<file path="src/rtl/alu_pipe.sv">
// ---------------------------------------------------------------------------
// alu_pipe -- two-stage pipelined ALU with valid/ready handshakes.
//
// Stage 1 captures an accepted operand set. Stage 2 computes the result and
// flags from the stage-1 operands and holds them until the consumer retires
// them. Both stages can advance in the same cycle, so a result can retire and
// a new operand set can be accepted together without a bubble.
//
// Parameters
//   WIDTH  operand/result width (power of two, 4..64)
//   SHW    shift-amount width, taken from B[SHW-1:0]
//
// Ports
//   clk         sole clock, rising edge
//   rst         synchronous active-high reset
//   in_valid    operand set A/B/Op/sign is presented
//   in_ready    block accepts operands this cycle
//   A, B        operands
//   Op          000 ADD, 001 SUB, 010 AND, 011 OR, 100 XOR, 101 SLL,
//               110 SRA, 111 reserved
//   sign        1 = two's-complement, 0 = unsigned (ADD/SUB flags)
//   out_valid   result fields valid
//   out_ready   consumer takes the result this cycle
//   Out         result
//   Ofl         overflow / carry / borrow
//   Z           result is zero
//   resultSign  true sign of the result
//   err         reserved opcode was issued
//
// Build option
//   ALU_PIPE_SAT_EN  when defined, overflowing ADD/SUB clamp to the
//                    representable limit instead of wrapping.
// ---------------------------------------------------------------------------
module alu_pipe #(
  parameter int WIDTH = 16,
  parameter int SHW   = $clog2(WIDTH)
) (
  input  logic             clk,
  input  logic             rst,
  input  logic             in_valid,
  output logic             in_ready,
  input  logic [WIDTH-1:0] A,
  input  logic [WIDTH-1:0] B,
  input  logic [2:0]       Op,
  input  logic             sign,
  output logic             out_valid,
  input  logic             out_ready,
  output logic [WIDTH-1:0] Out,
  output logic             Ofl,
  output logic             Z,
  output logic             resultSign,
  output logic             err
);

  typedef enum logic [2:0] {
    OP_ADD = 3'b000,
    OP_SUB = 3'b001,
    OP_AND = 3'b010,
    OP_OR  = 3'b011,
    OP_XOR = 3'b100,
    OP_SLL = 3'b101,
    OP_SRA = 3'b110,
    OP_RSV = 3'b111
  } op_e;

  localparam int MSB = WIDTH - 1;

  // Stage-1 operand registers
  logic             s1_valid;
  logic [WIDTH-1:0] s1_a;
  logic [WIDTH-1:0] s1_b;
  op_e              s1_op;
  logic             s1_sign;

  logic             s2_valid;

  logic             s1_load;
  logic             s2_load;

  // Stage-2 next-value signals computed from stage-1 operands
  logic [WIDTH:0]          add_full;
  logic [WIDTH:0]          sub_full;
  logic                    add_sovf;
  logic                    sub_sovf;
  logic                    sub_borrow;
  logic [SHW-1:0]          shamt;
  logic signed [WIDTH-1:0] a_signed;

  logic [WIDTH-1:0] res_next;
  logic             ofl_next;
  logic             z_next;
  logic             rsign_next;
  logic             err_next;

  // Handshake: stage 2 takes a new result when it is empty or its current
  // result is retiring; stage 1 may refill in the same cycle it hands off,
  // which is what keeps the pipeline at one result per cycle.
  assign s2_load   = s1_valid & (~s2_valid | out_ready);
  assign in_ready  = ~s1_valid | s2_load;
  assign s1_load   = in_valid & in_ready;
  assign out_valid = s2_valid;

  // Arithmetic with one extra bit so the carry-out is visible. SUB is
  // A + ~B + 1; its carry-out is 1 exactly when no borrow occurred.
  assign add_full   = {1'b0, s1_a} + {1'b0, s1_b};
  assign sub_full   = {1'b0, s1_a} + {1'b0, ~s1_b} + (WIDTH+1)'(1);
  assign sub_borrow = ~sub_full[WIDTH];

  // Signed overflow: operands that can overflow (same sign for ADD,
  // differing signs for SUB) produce a result whose sign differs from A.
  assign add_sovf = (s1_a[MSB] == s1_b[MSB]) & (add_full[MSB] != s1_a[MSB]);
  assign sub_sovf = (s1_a[MSB] != s1_b[MSB]) & (sub_full[MSB] != s1_a[MSB]);

  assign shamt    = s1_b[SHW-1:0];
  assign a_signed = s1_a;

  // Result and flag selection. For signed ADD/SUB the true sign is the
  // wrapped MSB corrected by the overflow bit; it is taken from the wrapped
  // value so that saturation does not disturb it.
  always_comb begin
    res_next   = '0;
    ofl_next   = 1'b0;
    rsign_next = 1'b0;
    err_next   = 1'b0;
    z_next     = 1'b0;

    case (s1_op)
      OP_ADD: begin
        res_next   = add_full[MSB:0];
        ofl_next   = s1_sign ? add_sovf : add_full[WIDTH];
        rsign_next = s1_sign ? (add_full[MSB] ^ add_sovf) : 1'b0;
      end
      OP_SUB: begin
        res_next   = sub_full[MSB:0];
        ofl_next   = s1_sign ? sub_sovf : sub_borrow;
        rsign_next = s1_sign ? (sub_full[MSB] ^ sub_sovf) : sub_borrow;
      end
      OP_AND: begin
        res_next   = s1_a & s1_b;
        rsign_next = res_next[MSB];
      end
      OP_OR: begin
        res_next   = s1_a | s1_b;
        rsign_next = res_next[MSB];
      end
      OP_XOR: begin
        res_next   = s1_a ^ s1_b;
        rsign_next = res_next[MSB];
      end
      OP_SLL: begin
        res_next   = s1_a << shamt;
        rsign_next = res_next[MSB];
      end
      OP_SRA: begin
        res_next   = a_signed >>> shamt;
        rsign_next = res_next[MSB];
      end
      default: begin
        err_next = 1'b1;
      end
    endcase

`ifdef ALU_PIPE_SAT_EN
    // Clamp overflowing ADD/SUB. A signed overflow always has the true
    // result on the same side of zero as A, so A's sign picks the limit.
    if ((s1_op == OP_ADD || s1_op == OP_SUB) && ofl_next) begin
      if (s1_sign)
        res_next = s1_a[MSB] ? {1'b1, {(WIDTH-1){1'b0}}} : {1'b0, {(WIDTH-1){1'b1}}};
      else
        res_next = (s1_op == OP_ADD) ? {WIDTH{1'b1}} : {WIDTH{1'b0}};
    end
`else
    // Wrapping arithmetic: the modulo result selected above stands.
`endif

    z_next = (res_next == '0);
  end

  // Pipeline registers. Reset drops both valids (and any same-cycle accept)
  // and clears the visible result fields.
  always_ff @(posedge clk) begin
    if (rst) begin
      s1_valid   <= 1'b0;
      s1_a       <= '0;
      s1_b       <= '0;
      s1_op      <= OP_ADD;
      s1_sign    <= 1'b0;
      s2_valid   <= 1'b0;
      Out        <= '0;
      Ofl        <= 1'b0;
      Z          <= 1'b0;
      resultSign <= 1'b0;
      err        <= 1'b0;
    end else begin
      if (s1_load) begin
        s1_valid <= 1'b1;
        s1_a     <= A;
        s1_b     <= B;
        s1_op    <= op_e'(Op);
        s1_sign  <= sign;
      end else if (s2_load) begin
        s1_valid <= 1'b0;
      end

      if (s2_load) begin
        s2_valid   <= 1'b1;
        Out        <= res_next;
        Ofl        <= ofl_next;
        Z          <= z_next;
        resultSign <= rsign_next;
        err        <= err_next;
      end else if (out_ready) begin
        s2_valid <= 1'b0;
      end
    end
  end

endmodule

</file>
<file path="config.mk">
export PLATFORM = asap7
export DESIGN_NAME = alu_pipe
export DESIGN_NICKNAME = d
export VERILOG_FILES = /design/src/rtl/alu_pipe.sv
export SDC_FILE = /design/constraint.sdc
export NUM_CORES = 1
export LEC_CHECK = 0
export ABC_AREA = 1
export BUFFER_PORTS_ARGS = -buffer_cell BUFx4_ASAP7_75t_R
export CELL_PAD_IN_SITES_DETAIL_PLACEMENT = 0
export CELL_PAD_IN_SITES_GLOBAL_PLACEMENT = 2
export CORE_ASPECT_RATIO = 1.4
export CORE_MARGIN = 2.5
export CORE_UTILIZATION = 42
export CORNER = BC
export CTS_CLUSTER_DIAMETER = 5
export CTS_CLUSTER_SIZE = 30
export DETAILED_ROUTE_END_ITERATION = 10
export PLACE_DENSITY = 0.86
export SKIP_LAST_GASP = 1
export SLEW_MARGIN = 20
export SYNTH_ARGS = -nofsm -noshare
export SYNTH_HDL_FRONTEND = slang
export SYNTH_SLANG_ARGS = --single-unit
</file>
<file path="constraint.sdc">
# times in ps, capacitances in fF
create_clock -name clk -period 830 [get_ports clk]
set_clock_uncertainty 10 [all_clocks]
set_input_delay 83 -clock clk [delete_from_list [all_inputs] [get_ports clk]]
set_output_delay 83 -clock clk [all_outputs]
set_load 1 [all_outputs]
</file>
==> results of run 1 <==
[sequential cells by signal (all words and copies together) (netlist names)]
name / count
Ofl: 1
a_signed: 16
s1_sign: 1
s1_op: 3
Out: 16
err: 1
s1_valid: 1
s1_b: 16
out_valid: 1
resultSign: 1
Z: 1
[cell families after synthesis]
group / count (synthesis) / synth area share
flops: 58 / 0.1530
simple gates: 387 / 0.3330
compound gates: 350 / 0.3566
buf+inv: 212 / 0.1111
fa+ha+maj: 4 / 0.006728
xor+xnor: 27 / 0.03958
[final cells by class]
type,count,area share
clock buffers,14,0.02179
clock inverters,2,0.001477
inverters,153,0.05861
multi-input cells,768,0.6868
flip-flops and latches,58,0.1428
well taps,140,0.03447
repair buffers,63,0.05405
[layer usage]
metal / global-route usage / part of all wire / vias to the layer above
M1: - / - / 3386
M3: 0.1670 / 0.52 / 263
M7: 0 / 0 / -
M2: 0.1629 / 0.39 / 4693
M4: 0.01777 / 0.058 / 50
M6: 0 / 0 / 0
M5: 0.02276 / 0.034 / 0
[per-stage QoR]
| step | power, mW | hold WS [ps] | worst slack [ps] |
|---|---|---|---|
| 2_1_floorplan | 0.3233 | 29.07 | 522.6 |
| 3_3_place_gp | 0.3529 | 30.59 | 388.4 |
| 3_5_place_dp | 0.3536 | 30.99 | 385.9 |
| 4_1_cts | 0.4852 | 31.12 | 392.1 |
| 5_1_grt | 0.5003 | 32.41 | 368.0 |
| 6_report | 0.4838 | 31.02 | 392.0 |
[placed cells by master, fill, tap and decap left out, types with 3 or more instances in the layout]
cell type	n
BUFx24	3
AO21x1	55
AOI22x1	5
NAND2x2	8
INVx2	15
FAx1	3
NOR2x1	127
AND3x1	17
XOR2x1	3
AOI21x1	108
NAND2x1	164
DFFHQNx1	58
NOR3x1	8
INVx1	137
XNOR2x2	8
AOI211x1	5
OAI22x1	3
OAI21x1	100
XOR2x2	16
OA21x2	37
NAND3x1	21
OA211x2	33
BUFx4	70
AND2x2	29
NOR2x2	3
OR4x1	4
[where the power goes]
group	switching, mW	internal, mW	leakage [nW]
Combinational	0.132	0.0878	63.6
Clock	0.0478	0.0861	2.50
Sequential	0.0156	0.114	9.34
[worst paths after layout]
path / cells past startpoint / endpoint / startpoint / slack (ps)
setup / recovery: 15 / Z / s1_b[0] / 392
hold / removal: 1 / Out[3] / Out[3] / 31
setup reg to reg: 15 / Z / s1_b[0] / 392
hold reg to reg: 1 / Out[3] / Out[3] / 31
==> impl_metrics.toml, run 1 <==
[drt]
drt-m2-wl_mm = 1.117
via_per_inst = 7.005
drt-initial-drc-count = 146
dr.pass1.iters = 3
route.detailed.drc = 0
wl_m4_um = 168
wl_per_cell_um = 2.400
ant_nets = 0
vias = 8392
dr_wl_m3_mm = 1.490
routed_wirelength_mm = 2.875

[placement]
place.gp.congestion = 0.6399
place_inst = 1182
port_buffers = 61
post_dp_cell_area_um2 = 115.7
dp_hpwl_mm = 2.405

[finish]
utilization = 0.4586
final_area_um2 = 118.4
regArea_um2 = 16.91
antennaDiodeCount = 0
area_growth_pct = 7.151
multiInputGateArea_um2 = 81.33
fill_cells = 1538
drive_gt1_frac = 0.2202
final_cells = 1198
nets = 1096

[floorplanning]
io_pins = 62
die_w_um = 18.71
dieHeight_um = 24.19
coreArea_um2 = 258.2
initial_core_util = 0.4280
dieArea_um2 = 452.6
row_count = 70

[cts]
clk_pin_slew_worst_paths_ps = 17
post_cts_resized = 0
worstSkewPairLatency_ps = 50
cts_buffers = 9
holdBufCountCts = 0
clock_sinks = 58
tritoncts = "done"
clockRootBuffer = "BUFx4"
cts_max_level = 3
postCtsSetupRepairBufs = 0
clockBufferDepth = 2

[job]
maxCapViolCount = 0

[timing]
finalMaxSlewViolations = 0
period_share = 0.5277
clock.fmax_ghz = 2.283
rsz0062_at_grt = "false"
worst_pin_slew_ps = 246.8
hold_viol = 0
setup_violations = 0
max-slew-margin-rel = 0.2289
period_minus_slack_ps = 438.0
tns_ps = 0

[synth]
syn_avg_cell_area_um2 = 0.1065
synth_cell_types = 37
yosysTopAreaCell = "DFFHQNx1"
seq_area_frac_synth = 0.1530
synthCells = 1038
yosys.area.top_type_share = 0.1530
ys.flop_type = "DFFHQNx1"
ys_ff_latch = 58
ys_async_sr_fraction = 0
yosysWarnings = 1
synth_area_um2 = 110.5
synthesis.nets = 1081
synthTopCellsByCount = "NAND2x1, INVx1, NOR2x1"
synth.most_common_cell = "NAND2x1"
synth_area_leaders = "DFFHQNx1, NAND2x1, AOI21x1, OAI21x1, NOR2x1"

[global_routing]
grt_pass1_vias = 7708
track_usage = 0.07714
grt_first_pass_wirelength_mm = 4.354
grt_max_degree = 73
grt.overflow.total = 0

[worst_setup_path]
crit_type = "flip-flop to flip-flop"
slowest_delay_ps = 132
cp_cell_sequence = "NOR2x1 -> NOR2x1 -> OAI21x1 -> NAND2x1 -> NAND2x1 -> AOI21x1 -> OA21x2 -> FAx1 -> NAND2x1 -> NAND3x1 -> AOI21x1 -> NAND3x1 -> NOR2x1 -> NAND2x1 -> AOI21x1"
arrival_ps = 476
slowest_stage = "DFFHQNx1"
path_common_cell = "NAND2x1"
critPathCaptureType = "flip-flop"
critPathMaxFanout = 30
cp_top_family = "simple AND/OR/NAND/NOR gates"
worstPathRequired_ps = 868
startpoint_type = "flip-flop"
cp.buffers_inverters = 0

[status]
outcome = "finished, final reports clean"

[worst_hold_path]
hp-class = "flip-flop to flip-flop"

[power_and_ir_drop]
power.leakage_nw = 75.47
ir_drop_mv = 1.155
p_per_area_mw_per_mm2 = 4085
Power figures use the tool's default switching activity.
==> inputs of run 2 (changes only) <==
--- a/config.mk
+++ b/config.mk
@@ -11,12 +11,12 @@
 export CELL_PAD_IN_SITES_GLOBAL_PLACEMENT = 2
 export CORE_ASPECT_RATIO = 1.4
 export CORE_MARGIN = 2.5
-export CORE_UTILIZATION = 42
+export CORE_UTILIZATION = 35
 export CORNER = BC
 export CTS_CLUSTER_DIAMETER = 5
 export CTS_CLUSTER_SIZE = 30
 export DETAILED_ROUTE_END_ITERATION = 10
-export PLACE_DENSITY = 0.86
+export PLACE_DENSITY = 0.77
 export SKIP_LAST_GASP = 1
 export SLEW_MARGIN = 20
 export SYNTH_ARGS = -nofsm -noshare
==> constraint.sdc (replaced) <==
# times in ps, capacitances in fF
create_clock -name clk -period 370 [get_ports clk]
set_clock_uncertainty 10 [all_clocks]
set_input_delay 37 -clock clk [delete_from_list [all_inputs] [get_ports clk]]
set_output_delay 37 -clock clk [all_outputs]
set_load 1 [all_outputs]
==> run 2 against run 1 <==
  * Wire length increased by 6.1%
  * Highest routed layer unchanged
  * Register-to-register slack got worse by 350 ps
  * Combinational power increased by 130%
  * Worst setup slack got worse by 350 ps
  * Sequential power increased by 120%
  * Clock-buffer cell count decreased by 3
  * Largest cell class unchanged
  * Sequential share of layout area decreased by 0.16 points
  * Power increased by 100%
  * Global-route usage decreased by 0.69 points
==> impl_metrics.toml, run 2 (synthesis gave the netlist of run 1 again) <==
[status]
outcome = "finished, final reports clean"

[worst_hold_path]
hold_end = "out_valid"
hp-class = "primary input to flip-flop"
hold_depth = 3
min_from = "out_ready"

[global_routing]
grt_pass1_vias = 7841
grt.overflow.total = 0
grt_first_pass_wirelength_mm = 4.540
track_usage = 0.07027
grt_max_degree = 37

[timing]
hold_viol = 0
holdWs_ps = 5.188
max-slew-margin-rel = 0.6200
rsz0062_at_grt = "false"
clock.fmax_ghz = 3.012
tns_ps = 0
worst_pin_slew_ps = 121.6
setup_slack_ps = 37.95
finalMaxSlewViolations = 0
setup_violations = 0
period_minus_slack_ps = 332.0
period_share = 0.8974

[floorplanning]
initial_core_util = 0.3554
coreArea_um2 = 311.0
die_w_um = 20.02
dieHeight_um = 26.03
dieArea_um2 = 521.0
row_count = 77
io_pins = 62

[cts]
worstSkewPairLatency_ps = 50
clk_pin_slew_worst_paths_ps = 20
clock_sinks = 58
tritoncts = "done"
cts_max_level = 3
cts_buffers = 9
postCtsSetupRepairBufs = 0
clockRootBuffer = "BUFx4"
clockBufferDepth = 2

[drt]
routed_wirelength_mm = 3.049
route.detailed.drc = 0
wl_m4_um = 184
via_per_inst = 6.822
dr.pass1.iters = 4
ant_nets = 0
top_layer_used = "M5"
drt-initial-drc-count = 137
drt-m2-wl_mm = 1.185
dr_wl_m3_mm = 1.612
wl_per_cell_um = 2.473
vias = 8411

[worst_setup_path]
critPathMaxFanout = 6
path_common_cell = "NAND2x1"
arrival_ps = 361
rrSetupSlack_ps = 38
cp_cell_sequence = "XOR2x2 -> NAND2x1 -> NOR2x1 -> NAND2x1 -> NAND2x1 -> AOI21x1 -> OA21x2 -> FAx1 -> NAND2x1 -> NAND3x1 -> AOI21x1 -> NAND3x1 -> NOR2x1 -> NAND2x1 -> AOI21x1"
r2r_start = "s1_b[6]"
ff2ff_path_depth = 15
crit_type = "flip-flop to flip-flop"
critPathCaptureType = "flip-flop"
startpoint_type = "flip-flop"
regToRegEndpoint = "Z"
slowest_stage = "DFFHQNx1"
worstPathRequired_ps = 399
slowest_delay_ps = 58

[power_and_ir_drop]
power.leakage_nw = 76.17
p_per_area_mw_per_mm2 = 8228
ir_drop_mv = 1.960

[placement]
port_buffers = 61
place_inst = 1215
dpl_worst_slack_ps = 38.77
dp_hpwl_mm = 2.611
place.gp.congestion = 0.6020

[finish]
final_cells = 1233
area_growth_pct = 8.364
final_cell_mix = "NAND2x1, INVx1, NOR2x1, AOI21x1, OAI21x1"
final_common_cell = "NAND2x1"
nets = 1117
drive_gt1_frac = 0.2354
antennaDiodeCount = 0

[job]
maxCapViolCount = 0
-- run 2: changes by cell type in the layout (fill, tap and decap cells not counted) --
cell	change
INVx6	+1
BUFx24	-3
BUFx6f	+3
INVx3	+2
BUFx3	+16
BUFx2	+2
-- run 2: power by group --
| part | internal (mW) | switching [mW] |
|---|---|---|
| Sequential | 0.256 | 0.0262 |
| Clock | 0.0913 | 0.108 |
| Combinational | 0.196 | 0.308 |
-- run 2: how the worst max path moves through the flow --
stage | from | to | depth (start not counted) | slack (ps)
5_1_grt | s1_b[6] | Z | 15 | 23
3_5_place_dp | s1_b[6] | Z | 15 | 39
4_1_cts | s1_b[6] | Z | 15 | 39
3_3_place_gp | s1_b[6] | Z | 15 | 40
6_report | s1_b[6] | Z | 15 | 38
2_1_floorplan | s1_b[3] | Z | 16 | 63
-- run 2: per-layer routing --
metal  track usage  vias up
M7               0        -
M6               0        0
M2          0.1469     4654
M5         0.01547        0
M1               -     3428
M4         0.01753       38
M3          0.1568      291
-- run 2: area by class of cell --
type	count	area (um^2)
inverter	153	6.940
sequential	58	16.91
tap	154	4.491
fill	1743	191.2
multi-input combinational	768	81.33
clock buffer	11	1.268
timing repair buffer	84	8.384
clock inverter	5	0.4374
-- run 2: worst max-delay path, delay by kind of cell (launching register included) --
family,cells,cell delay (ps)
AO/OA/AOI/OAI,4,62
XOR/XNOR,1,39
adder cells (fa/ha/maj),1,35
flip-flops,1,58
AND/OR/NAND/NOR,9,114
-- run 2: stage by stage --
step	power, mW	utilization	instance area [um^2]
floorplan	0.7252	-	110.5
finish	0.9854	0.3851	119.8
detailed placement	0.7965	0.3792	117.9
global placement	0.7956	0.3792	117.9
global route	1.021	0.3851	119.8
CTS	0.9907	0.3851	119.8
-- run 2: what timing repair did --
| item | 4_1_cts | 5_1_grt |
|---|---|---|
| endpoints found under the hold margin | 5 | 0 |
| hold buffers | 2 | 0 |
| resized for setup | 0 | 0 |
==> inputs of run 3 (changes only) <==
--- a/config.mk
+++ b/config.mk
@@ -9,14 +9,14 @@
 export BUFFER_PORTS_ARGS = -buffer_cell BUFx4_ASAP7_75t_R
 export CELL_PAD_IN_SITES_DETAIL_PLACEMENT = 0
 export CELL_PAD_IN_SITES_GLOBAL_PLACEMENT = 2
-export CORE_ASPECT_RATIO = 1.4
+export CORE_ASPECT_RATIO = 1.5
 export CORE_MARGIN = 2.5
-export CORE_UTILIZATION = 35
+export CORE_UTILIZATION = 39
 export CORNER = BC
 export CTS_CLUSTER_DIAMETER = 5
 export CTS_CLUSTER_SIZE = 30
 export DETAILED_ROUTE_END_ITERATION = 10
-export PLACE_DENSITY = 0.77
+export PLACE_DENSITY = 0.81
 export SKIP_LAST_GASP = 1
 export SLEW_MARGIN = 20
 export SYNTH_ARGS = -nofsm -noshare
==> constraint.sdc (replaced) <==
# times in ps, capacitances in fF
create_clock -name clk -period 360 [get_ports clk]
set_clock_uncertainty 10 [all_clocks]
set_input_delay 36 -clock clk [delete_from_list [all_inputs] [get_ports clk]]
set_output_delay 36 -clock clk [all_outputs]
set_load 1 [all_outputs]
==> run 3 against run 2 <==
  * Core utilization up 5.2 points
  * Via count up 0.73%
  * Combinational power up 4%
==> impl_metrics.toml, run 3 (synthesis gave the netlist of run 1 again) <==
[power_and_ir_drop]
power.total_mw = 1.063
clkPwrFrac = 0.234
combPwrFrac = 0.494
p_per_area_mw_per_mm2 = 8787
swShare = 0.4279
switching_power_uw = 454.7
seq_power_share = 0.272
ir_drop_mv = 2.176
cell_internal_pwr_uw = 607.9
power.leakage_nw = 77.66

[timing]
setup_violations = 0
tns_ps = 0
finalMaxSlewViolations = 0
worst_pin_slew_ps = 122.9
max-slew-margin-rel = 0.6161
period_share = 0.9125
period_minus_slack_ps = 328.5
hold_viol = 0
clock.fmax_ghz = 3.044
rsz0062_at_grt = "false"

[worst_hold_path]
hp-class = "primary input to flip-flop"

[worst_setup_path]
crit_type = "flip-flop to flip-flop"
startpoint_type = "flip-flop"
arrival_ps = 357
worstPathRequired_ps = 389
critPathCaptureType = "flip-flop"
critPathMaxFanout = 7

[placement]
dp_hpwl_mm = 2.644
place.gp.congestion = 0.5781
port_buffers = 61
post_dp_cell_area_um2 = 118.6

[drt]
wl_m4_um = 152
dr.pass1.iters = 2
route.detailed.drc = 0
dr_wl_m3_mm = 1.716
routed_wirelength_mm = 3.055
via_per_inst = 6.843
ant_nets = 0
vias = 8472
wl_per_cell_um = 2.468
drt-initial-drc-count = 147
drt-m2-wl_mm = 1.104

[floorplanning]
initial_core_util = 0.3995
coreArea_um2 = 276.7
io_pins = 62
dieArea_um2 = 480.1
dieHeight_um = 25.62
row_count = 75
die_w_um = 18.74

[finish]
nets = 1126
final_area_um2 = 120.9
final_common_cell = "NAND2x1"
final_cell_mix = "NAND2x1, INVx1, NOR2x1, AOI21x1, OAI21x1"
area_growth_pct = 9.433
antennaDiodeCount = 0
utilization = 0.4372
drive_gt1_frac = 0.2417

[cts]
clk_pin_slew_worst_paths_ps = 18
cts_max_level = 3
clock_sinks = 58
tritoncts = "done"
clockBufferDepth = 2
postCtsSetupRepairBufs = 0
cts_buffers = 9
worstSkewPairLatency_ps = 49
clockRootBuffer = "BUFx4"

[global_routing]
track_usage = 0.07760
grt.overflow.total = 0
grt_max_degree = 35
grt_pass1_vias = 7894
grt_first_pass_wirelength_mm = 4.538

[job]
maxCapViolCount = 0

[status]
outcome = "finished, final reports clean"
run 3: cell types whose count changed in the layout (fill, tap and decap cells not counted), sizes merged:
cell and change:
BUF +10, INV -1
run 3: worst max-delay path: stages, from the launching register on:
cell and delay, ps:
DFFHQNx1 59, NOR2x1 25, INVx1 18, OAI21x1 20, NAND2x1 20, NAND2x1 13
AOI21x1 14, OA21x2 23, FAx1 34, NAND2x1 17, NAND3x1 10, AOI21x1 16
NAND3x1 10, NOR2x1 9, NAND2x1 8, AOI21x1 9
run 3: what timing repair did:
| item | CTS | global route |
|---|---|---|
| hold buffers | 2 | 0 |
| resized for setup | 0 | 0 |
| hold endpoints to repair | 5 | 0 |
run 3: cell type report:
| class | count | area [um^2] |
|---|---|---|
| sequential | 58 | 16.91 |
| multi-input combinational | 768 | 81.33 |
| clock inverter | 4 | 0.3353 |
| inverter | 153 | 6.940 |
| fill | 1620 | 155.7 |
| tap | 150 | 4.374 |
| clock buffer | 12 | 1.823 |
| timing repair buffer | 93 | 9.229 |
run 3: power groups by stage:
| stage | Sequential (mW) | Clock [mW] | Combinational, mW |
|---|---|---|---|
| floorplan | 0.284 | 0 | 0.461 |
| global placement | 0.296 | 0 | 0.526 |
| detailed placement | 0.297 | 0 | 0.527 |
| CTS | 0.289 | 0.252 | 0.528 |
| global route | 0.290 | 0.260 | 0.549 |
| finish | 0.289 | 0.249 | 0.525 |
run 3: final timing paths:
kind                  start         to  slack (ps)  cells after the start
setup / recovery    s1_b[2]          Z          31                     15
hold / removal    out_ready  out_valid           5                      3
setup reg to reg    s1_b[2]          Z          31                     15
hold reg to reg      Out[2]     Out[2]          31                      1
run 3: layer usage:
layer	vias to the layer above	GRT usage	share of wire
M5	2	0.01765	0.027
M2	4692	0.1543	0.36
M7	-	0	0
M1	3446	-	-
M3	285	0.1827	0.56
M4	47	0.01461	0.050
M6	0	0	0
run 3: stage by stage:
| stage | cells | setup WS (ps) | hold slack [ps] |
|---|---|---|---|
| 5_1_grt | 1238 | 17.90 | 1.764 |
| 3_5_place_dp | 1220 | 32.42 | 30.43 |
| 3_3_place_gp | 1220 | 37.03 | 30.50 |
| 4_1_cts | 1238 | 32.18 | 2.302 |
| 6_report | 1238 | 31.49 | 4.821 |
| 2_1_floorplan | 1038 | 52.64 | 29.07 |
